$ cat config.mk
export PLATFORM = ihp-sg13g2
export DESIGN_NAME = br_checkpoint_stack
export DESIGN_NICKNAME = d
export VERILOG_FILES = /design/src/rtl/br_checkpoint_stack_pkg.sv /design/src/rtl/br_checkpoint_stack_ckpt_entry.sv /design/src/rtl/br_checkpoint_stack.sv
export SDC_FILE = /design/constraint.sdc
export NUM_CORES = 2
export LEC_CHECK = 0
export BUFFER_PORTS_ARGS = -buffer_cell sg13g2_buf_2
export CAP_MARGIN = 20
export CORE_MARGIN = 25
export CORE_UTILIZATION = 55
export CTS_BUF_LIST = sg13g2_buf_2
export DETAILED_ROUTE_END_ITERATION = 6
export PLACE_DENSITY = 0.75
export SETUP_SLACK_MARGIN = 0.15
export SYNTH_ARGS = -nofsm -noshare
export SYNTH_HDL_FRONTEND = slang
export SYNTH_SLANG_ARGS = --single-unit
$ cat constraint.sdc
create_clock -name clock -period 2.8 [get_ports clock]
set_input_delay 0.56 -clock clock [delete_from_list [all_inputs] [get_ports clock]]
set_output_delay 0.56 -clock clock [all_outputs]
set_load 0.1 [all_outputs]
$ cat src/rtl/br_checkpoint_stack_pkg.sv
// Shared types for the branch checkpoint stack.
//   TAG_W       physical tag width, derived from the ROB size macro N_ENTRY_ROB
//   N_REG       architectural registers covered by one map-table snapshot
//   N_CKPT_DEF  default checkpoint count; ckpt_id_t is the matching id type
//   map_snap_t  one map-table snapshot: tag table plus ready bits
//   cdb_match   per-register hit vector of a tag table against the two CDB tags
`ifndef N_ENTRY_ROB
`define N_ENTRY_ROB 32
`endif

package br_checkpoint_stack_pkg;

   localparam int TAG_W      = $clog2(`N_ENTRY_ROB + 33);
   localparam int N_REG      = 32;
   localparam int N_CKPT_DEF = 4;
   localparam int ID_W_DEF   = $clog2(N_CKPT_DEF);

   typedef logic [ID_W_DEF-1:0] ckpt_id_t;
   typedef logic [TAG_W-1:0]    tag_t;

   typedef struct packed {
      tag_t [N_REG-1:0]   tag;
      logic [N_REG-1:0]   ready;
   } map_snap_t;

   function automatic logic [N_REG-1:0] cdb_match(input tag_t [N_REG-1:0] tags,
                                                  input tag_t c0,
                                                  input tag_t c1);
      logic [N_REG-1:0] m;
      m = '0;
      for (int i = 0; i < N_REG; i++) begin
         m[i] = (tags[i] == c0) || (tags[i] == c1);
      end
      return m;
   endfunction

endpackage

$ cat src/rtl/br_checkpoint_stack_ckpt_entry.sv
// One checkpoint slot: holds a map-table snapshot and keeps its ready bits
// current by snooping the CDB while the slot is live.
// Ports:
//   clock          posedge clock
//   wr_en          capture wr_snap this cycle
//   wr_snap        snapshot to capture (ready bits merged with same-cycle CDB hits)
//   live           slot holds a live checkpoint; enables CDB snooping
//   cdb_0, cdb_1   completing tags
//   tag            stored tag table
//   ready_merged   stored ready bits OR'ed with same-cycle CDB hits
module ckpt_entry
   import br_checkpoint_stack_pkg::*;
(
   input  logic               clock,
   input  logic               wr_en,
   input  map_snap_t          wr_snap,
   input  logic               live,
   input  tag_t               cdb_0,
   input  tag_t               cdb_1,
   output tag_t [N_REG-1:0]   tag,
   output logic [N_REG-1:0]   ready_merged
);

   // Contents are don't-care until written, so the slot carries no reset.
   map_snap_t snap_q;

   always_ff @(posedge clock) begin
      if (wr_en) begin
         snap_q.tag   <= wr_snap.tag;
         snap_q.ready <= wr_snap.ready | cdb_match(wr_snap.tag, cdb_0, cdb_1);
      end else if (live) begin
         snap_q.ready <= snap_q.ready | cdb_match(snap_q.tag, cdb_0, cdb_1);
      end
   end

   assign tag          = snap_q.tag;
   assign ready_merged = snap_q.ready | cdb_match(snap_q.tag, cdb_0, cdb_1);

endmodule

$ cat src/rtl/br_checkpoint_stack.sv
// Branch checkpoint stack: circular buffer of map-table snapshots, one per
// in-flight branch. A save captures the rename map snapshot at dispatch; a
// mispredicted resolve returns that snapshot (CDB-merged) to the map table in
// the same cycle and rolls the buffer back to just after the branch.
// Optional feature macro: CKPT_SQUASH_MASK_EN adds br_squash_mask.
// Ports:
//   clock, reset                    posedge clock, synchronous active-high reset
//   ckpt_save                       capture snap_tag_table/snap_ready_table
//   ckpt_id                         id given to a save this cycle (tail)
//   ckpt_full                       all checkpoints in use; stall branch dispatch
//   CDB_in_0, CDB_in_1              completing tags, snooped into stored ready bits
//   resolve_valid/_id/_mispredict   branch resolution
//   recovery_br                     map table must recover this cycle
//   recovery_Tag_table/_ready_table snapshot for recovery
//   br_squash_mask                  resolve_id plus younger live ids (macro only)
// Handshake: recovery_br is a valid-only strobe with no back-pressure; the map
// table must consume recovery_* in the cycle recovery_br is high. ckpt_full is
// the ready for ckpt_save; a save while full is dropped.
module br_checkpoint_stack
   import br_checkpoint_stack_pkg::*;
#(
   parameter  int N_CKPT = N_CKPT_DEF,
   localparam int ID_W   = $clog2(N_CKPT)
) (
   input  logic                    clock,
   input  logic                    reset,
   input  logic                    ckpt_save,
   input  logic [32*TAG_W-1:0]     snap_tag_table,
   input  logic [31:0]             snap_ready_table,
   output logic [ID_W-1:0]         ckpt_id,
   output logic                    ckpt_full,
   input  logic [TAG_W-1:0]        CDB_in_0,
   input  logic [TAG_W-1:0]        CDB_in_1,
   input  logic                    resolve_valid,
   input  logic [ID_W-1:0]         resolve_id,
   input  logic                    resolve_mispredict,
   output logic                    recovery_br,
   output logic [32*TAG_W-1:0]     recovery_Tag_table,
   output logic [31:0]             recovery_ready_table
`ifdef CKPT_SQUASH_MASK_EN
   ,
   output logic [N_CKPT-1:0]       br_squash_mask
`endif
);

   localparam int CNT_W = ID_W + 1;

   logic [ID_W-1:0]   head_q, tail_q, head_nx, tail_nx, age_r, sel_id;
   logic [CNT_W-1:0]  count_q, count_nx, count_pre, skip;
   logic [N_CKPT-1:0] valid_q, valid_nx, ent_wr;
   logic              save_ok, mp, cr, stop;
   map_snap_t         snap_in;

   tag_t [N_REG-1:0]  ent_tag   [N_CKPT];
   logic [N_REG-1:0]  ent_ready [N_CKPT];

   assign snap_in   = {snap_tag_table, snap_ready_table};
   assign ckpt_full = (count_q == CNT_W'(N_CKPT));
   assign ckpt_id   = tail_q;
   assign age_r     = resolve_id - head_q;

   // Resolves naming a dead slot are ignored entirely.
   assign mp = !reset && resolve_valid && resolve_mispredict && valid_q[resolve_id];
   assign cr = !reset && resolve_valid && !resolve_mispredict && valid_q[resolve_id];
   // Any mispredict in flight makes a same-cycle save wrong-path.
   assign save_ok = !reset && ckpt_save && !ckpt_full && !(resolve_valid && resolve_mispredict);

   always_comb begin
      ent_wr = '0;
      for (int i = 0; i < N_CKPT; i++) begin
         ent_wr[i] = save_ok && (tail_q == ID_W'(i));
      end
   end

   for (genvar g = 0; g < N_CKPT; g++) begin : g_ent
      ckpt_entry u_ent (
         .clock        (clock),
         .wr_en        (ent_wr[g]),
         .wr_snap      (snap_in),
         .live         (valid_q[g]),
         .cdb_0        (CDB_in_0),
         .cdb_1        (CDB_in_1),
         .tag          (ent_tag[g]),
         .ready_merged (ent_ready[g])
      );
   end

   // Next-state: first apply the event to valid/tail/count, then let head
   // sweep over any run of dead slots at the old end of the buffer.
   always_comb begin
      valid_nx  = valid_q;
      tail_nx   = tail_q;
      count_pre = count_q;
      if (mp) begin
         for (int i = 0; i < N_CKPT; i++) begin
            if ((ID_W'(i) - head_q) > age_r) valid_nx[i] = 1'b0;
         end
         valid_nx[resolve_id] = 1'b0;
         tail_nx   = resolve_id + 1'b1;
         count_pre = {1'b0, age_r} + CNT_W'(1);
      end else begin
         if (cr) valid_nx[resolve_id] = 1'b0;
         if (save_ok) begin
            valid_nx[tail_q] = 1'b1;
            tail_nx   = tail_q + 1'b1;
            count_pre = count_q + CNT_W'(1);
         end
      end

      skip = '0;
      stop = 1'b0;
      for (int k = 0; k < N_CKPT; k++) begin
         if (!stop && (CNT_W'(k) < count_pre) && !valid_nx[head_q + ID_W'(k)]) begin
            skip = skip + CNT_W'(1);
         end else begin
            stop = 1'b1;
         end
      end
      head_nx  = head_q + skip[ID_W-1:0];
      count_nx = count_pre - skip;
   end

   always_ff @(posedge clock) begin
      if (reset) begin
         head_q  <= '0;
         tail_q  <= '0;
         count_q <= '0;
         valid_q <= '0;
      end else begin
         head_q  <= head_nx;
         tail_q  <= tail_nx;
         count_q <= count_nx;
         valid_q <= valid_nx;
      end
   end

   // Outside a recovery the tables just show the oldest slot.
   assign sel_id               = mp ? resolve_id : head_q;
   assign recovery_br          = mp;
   assign recovery_Tag_table   = ent_tag[sel_id];
   assign recovery_ready_table = ent_ready[sel_id];

`ifdef CKPT_SQUASH_MASK_EN
   always_comb begin
      br_squash_mask = '0;
      if (mp) begin
         for (int i = 0; i < N_CKPT; i++) begin
            if ((ID_W'(i) == resolve_id) ||
                (valid_q[i] && ((ID_W'(i) - head_q) > age_r))) begin
               br_squash_mask[i] = 1'b1;
            end
         end
      end
   end
`endif

endmodule
# Yosys cells after proc, flatten, opt, wreduce, memory -nomap -nowiden
# Index checks and enable logic that the tools add are counted.
# Widths: inputs -> output; s select.
classes:
  muxes: 52
  bitwise: 10
  n_lt_le_gt_ge: 17
  reduce_logical: 198
  add_sub_neg: 17
  n_eq_ne: 324
op_table:
  columns: ["op", "count"]
  rows:
  - ["$eq 7x7->1", 320]
  - ["$bmux 224 s2", 1]
  - ["$mux 224", 2]
  - ["$mux 32", 10]
  - ["$logic_or 1x1->1", 160]
  - ["$or 32x32->32", 5]
  - ["$bmux 32 s2", 1]
  - ["$logic_and 1x1->1", 22]
  - ["$mux 1", 19]
  - ["$lt 2x3->1 const B", 6]
  - ["$mux 4", 4]
  - ["$mux 3", 5]
  - ["$add 3x1->3 const B", 4]
  - ["$bmux 1 s2", 5]
  - ["$logic_not 1->1", 10]
  - ["$reduce_bool 2->1", 5]
  - ["$and 4x4->4", 2]
  - ["$gt 2x2->1", 4]
  - ["$add 2x1->2 const B", 3]
  - ["$lt 1x3->1 const A", 2]
  - ["$lt 2x3->1 const A", 2]
  - ["$mux 2", 3]
  - ["$add 2x2->2 const B", 2]
  - ["$demux 1 s2", 2]
  - ["other kinds (15)", 19]
word_totals:
  ff_bits: 1035
  in_bits: 277
  wordCells: 754
  out_inout_bits: 260

# Logic depth before layout (Yosys ltp)
logic_depth:
  ltp_word: 27
  ltp_mapped: 17
  depth_no_buf: 11

# Cells and area by module
# A second synthesis with hierarchy kept.
unflattened:
  hier_cells: 9258
  area_unflattened_um2: 172001.5
modules_own_cells:
  columns: ["module", "area_per_inst_um2", "n_inst", "cells_per_inst", "seq_area_each_um2"]
  rows:
  - ["ckpt_entry", 39842.5, 4, 2194, 12541.1]
  - ["br_checkpoint_stack", 12631.6, 1, 482, 538.9]

==> impl_metrics.tcl <==
set metrics [dict create \
    synthSimpleGateAreaFrac 0.07939 \
    syn_inst 7539 \
    drt_iter0_markers 4904 \
    clk_latency_ns 0.90 \
    start_kind "input pin" \
    drtAntennaViolNets 0 \
    syn_area_um2 135800 \
    drc 0 \
    final_cell_count_no_fill 9196 \
    yosysSeqAreaShare 0.3732 \
    synth_flop_cell "dfrbpq_1" \
    dpl_cell_area_um2 156300 \
    failed_checks "fanout limit, setup timing" \
    cap_violations 0 \
    syn_avg_cell_area_um2 18.02 \
    rsz0062_at_grt "yes" \
    pre_cts_ws_ns -0.2286 \
    die_h_um 547.0 \
    regArea_um2 50710 \
    setup_ws_ns -0.3883 \
    taps 0 \
    grt-ovfl-total 0 \
    io_buffer_count 536 \
    hold_viol 0 \
    synth.largest_area_cell "dfrbpq_1" \
    nets 9345 \
    period_needed_ns 3.188 \
    globalplace.congestion 0.5574 \
    placed_cells 8429 \
    max-vdd-ir-drop_mv 10.08 \
    wl_metal3_um 166200 \
    dieArea_um2 299200 \
    cp.required_ns 2.24 \
    synth_area_leaders "dfrbpq_1 (37%), xnor2_1 (14%), mux2_1 (12%)" \
    drive_above_1_share 0.1550 \
    path_class "input pin to output pin" \
    wl_um 366700 \
    track_usage 0.1508 \
    slew_violations 0 \
    clockBufferDepth 4 \
    setup_viol 256 \
    setup_tns_ns -66.07 \
    cp_data_arrival_time_ns 2.63 \
    synthXorXnorAreaFrac 0.2405 \
    end_kind "output pin" \
    skew_ns 0.05652 \
    grt_max_degree 17 \
    coreArea_um2 245800 \
    ys_types 35 \
    grt_pass1_vias 59770 \
    hpwl_um 278100 \
    rows 131 \
    ctsRootBufferMaster "buf_2" \
    synth_warnings 1 \
    cts.reportedPaths.clkPinSlew_ns 0.05 \
    total_leakage_power_nw 6430 \
    layout-area-overhead-vs-synth_pct 22.92 \
    antenna_found_initial 10 \
    die_w_um 547.0 \
    vias 59750 \
    powerDensity_nw_per_um2 404.8 \
    multiInputGateArea_um2 72430 \
    fillerInstances 10660 \
    status "complete, but fails checks" \
    numCtsBuffers 335 \
    wl_metal4_um 25960 \
    yosysMostFrequentCell "buf_1" \
    worst_pin_slew_ns 0.5501 \
    tritoncts "built" \
    ys_ff_latch 1035 \
    fmax_mhz 313.6 \
    finalInstanceArea_um2 167000 \
    yosysTopAreaCellShare 0.3732 \
    clock-sinks 1035 \
    worstPathMaxFanout 8 \
    dr.pass1.iters 6 \
    synth_commonest_cells "buf_1 (1475), xnor2_1 (1286), dfrbpq_1 (1035), xor2_1 (965), mux2_1 (905)" \
    htreeDepth 6 \
    start_util 0.5527 \
    drv_fanout 1 \
    wl_metal2_um 173500 \
    synth_mux_area_frac 0.1939 \
    synth_compound_area_frac 0.01927 \
    grt_pass1_wl_um 514800 \
    post_drt_wl_per_cell_um 39.88 \
    viasPerCell 6.497 \
    hold_class "input pin to flop" \
    period_share 1.139 \
    maxSlewHeadroom 0.7806 \
    synth_comb_area_leader "XOR/XNOR gates" \
    io_pins 537 \
]
## layout by cell type, fill, tap and decap left out, drive strengths merged
master | netlist | final
buf | 1640 | 1875
xnor2 | 1286 | 1286
tiehi | 1 | 1035
dfrbpq | 1035 | 1035
xor2 | 965 | 965
mux2 | 906 | 906
nand4 | 321 | 321
nor4 | 320 | 320
mux4 | 260 | 260
dlygate4sd3 | 0 | 260
inv | 48 | 173
nor3 | 164 | 164
nor2 | 148 | 148
o21ai | 137 | 137
nand2 | 136 | 136
a21oi | 132 | 132
a22oi | 7 | 7
nor2b | 7 | 7
nand3 | 6 | 6
and2 | 5 | 5
nand2b | 4 | 4
a21o | 4 | 4
antennanp | 0 | 3
a221oi | 3 | 3
nand3b | 2 | 2
or2 | 2 | 2
## path summary, 6_finish.rpt
check / from / endpoint / slack (ns) / depth (start not counted)
setup reg to reg: count_q[0]$_SDFF_PP0_ / count_q[2]$_SDFF_PP0_ / 0.56 / 10
setup / recovery: CDB_in_0[2] / recovery_ready_table[18] / -0.39 / 12
hold reg to reg: g_ent[0].u_ent.tag[178]$_DFFE_PP_ / g_ent[0].u_ent.tag[178]$_DFFE_PP_ / 0.37 / 1
hold / removal: snap_tag_table[18] / g_ent[3].u_ent.tag[18]$_DFFE_PP_ / 0.28 / 3
## cell families after synthesis
logic type	count (synthesis)
xor gates and xnor gates	2251
buffers and inverters	1688
muxes	1166
and+or+nand+nor	1115
DFF	1035
AOI/OAI and AO/OA	283
other	1
## area by class of cell
class                      count  area share
clock inverter               125    0.004607
timing repair buffer        1798      0.1922
sequential                  1035      0.3037
tie                         1035     0.04499
antenna                        3  0.00009779
inverter                      48    0.002325
multi-input combinational   4815      0.4338
clock buffer                 337     0.01831
## metal layers
metal,up-vias,share of wire,global-route usage
Metal5,-,0.0028,0.0001468
Metal4,94,0.071,0.01579
Metal3,3102,0.45,0.2511
Metal2,28520,0.47,0.3458
Metal1,28030,-,-
## repair_timing
item	4_1_cts	5_1_grt
pin swaps	2	3
resized for setup	104	65
hold endpoints to repair	1024	1
setup buffers	19	23
setup endpoints to repair	257	257
hold buffers	259	1
## stage by stage
stage | utilization | hold WS (ns) | power (W)
floorplan | - | 0.3500 | 0.04529
global placement | 0.6361 | 0.3520 | 0.05853
detailed placement | 0.6361 | 0.3539 | 0.05897
CTS | 0.6754 | 0.05867 | 0.06644
global route | 0.6794 | 0.04679 | 0.06947
finish | 0.6794 | 0.2823 | 0.06760
## critical path: stages
cell	delay [ns]
buf_2	0.26
buf_4	0.24
buf_8	0.10
buf_1	0.23
buf_4	0.20
xnor2_1	0.10
nand4_1	0.12
nor4_1	0.19
nor3_1	0.19
mux4_1	0.28
inv_4	0.05
buf_16	0.08
## sequential cells by signal (all words and copies together) (netlist names)
signal              cells
ckpt_id                 2
g_ent.u_ent.tag       896
count_q                 3
g_ent.u_ent.snap_q    128
valid_q                 4
head_q                  2
## power by group
group,switching (W),internal [W]
clock network,0.00428,0.00255
logic,0.0158,0.0176
registers,0.00328,0.0240
total,0.0234,0.0442
No activity file was read; power rests on OpenSTA's default activity.
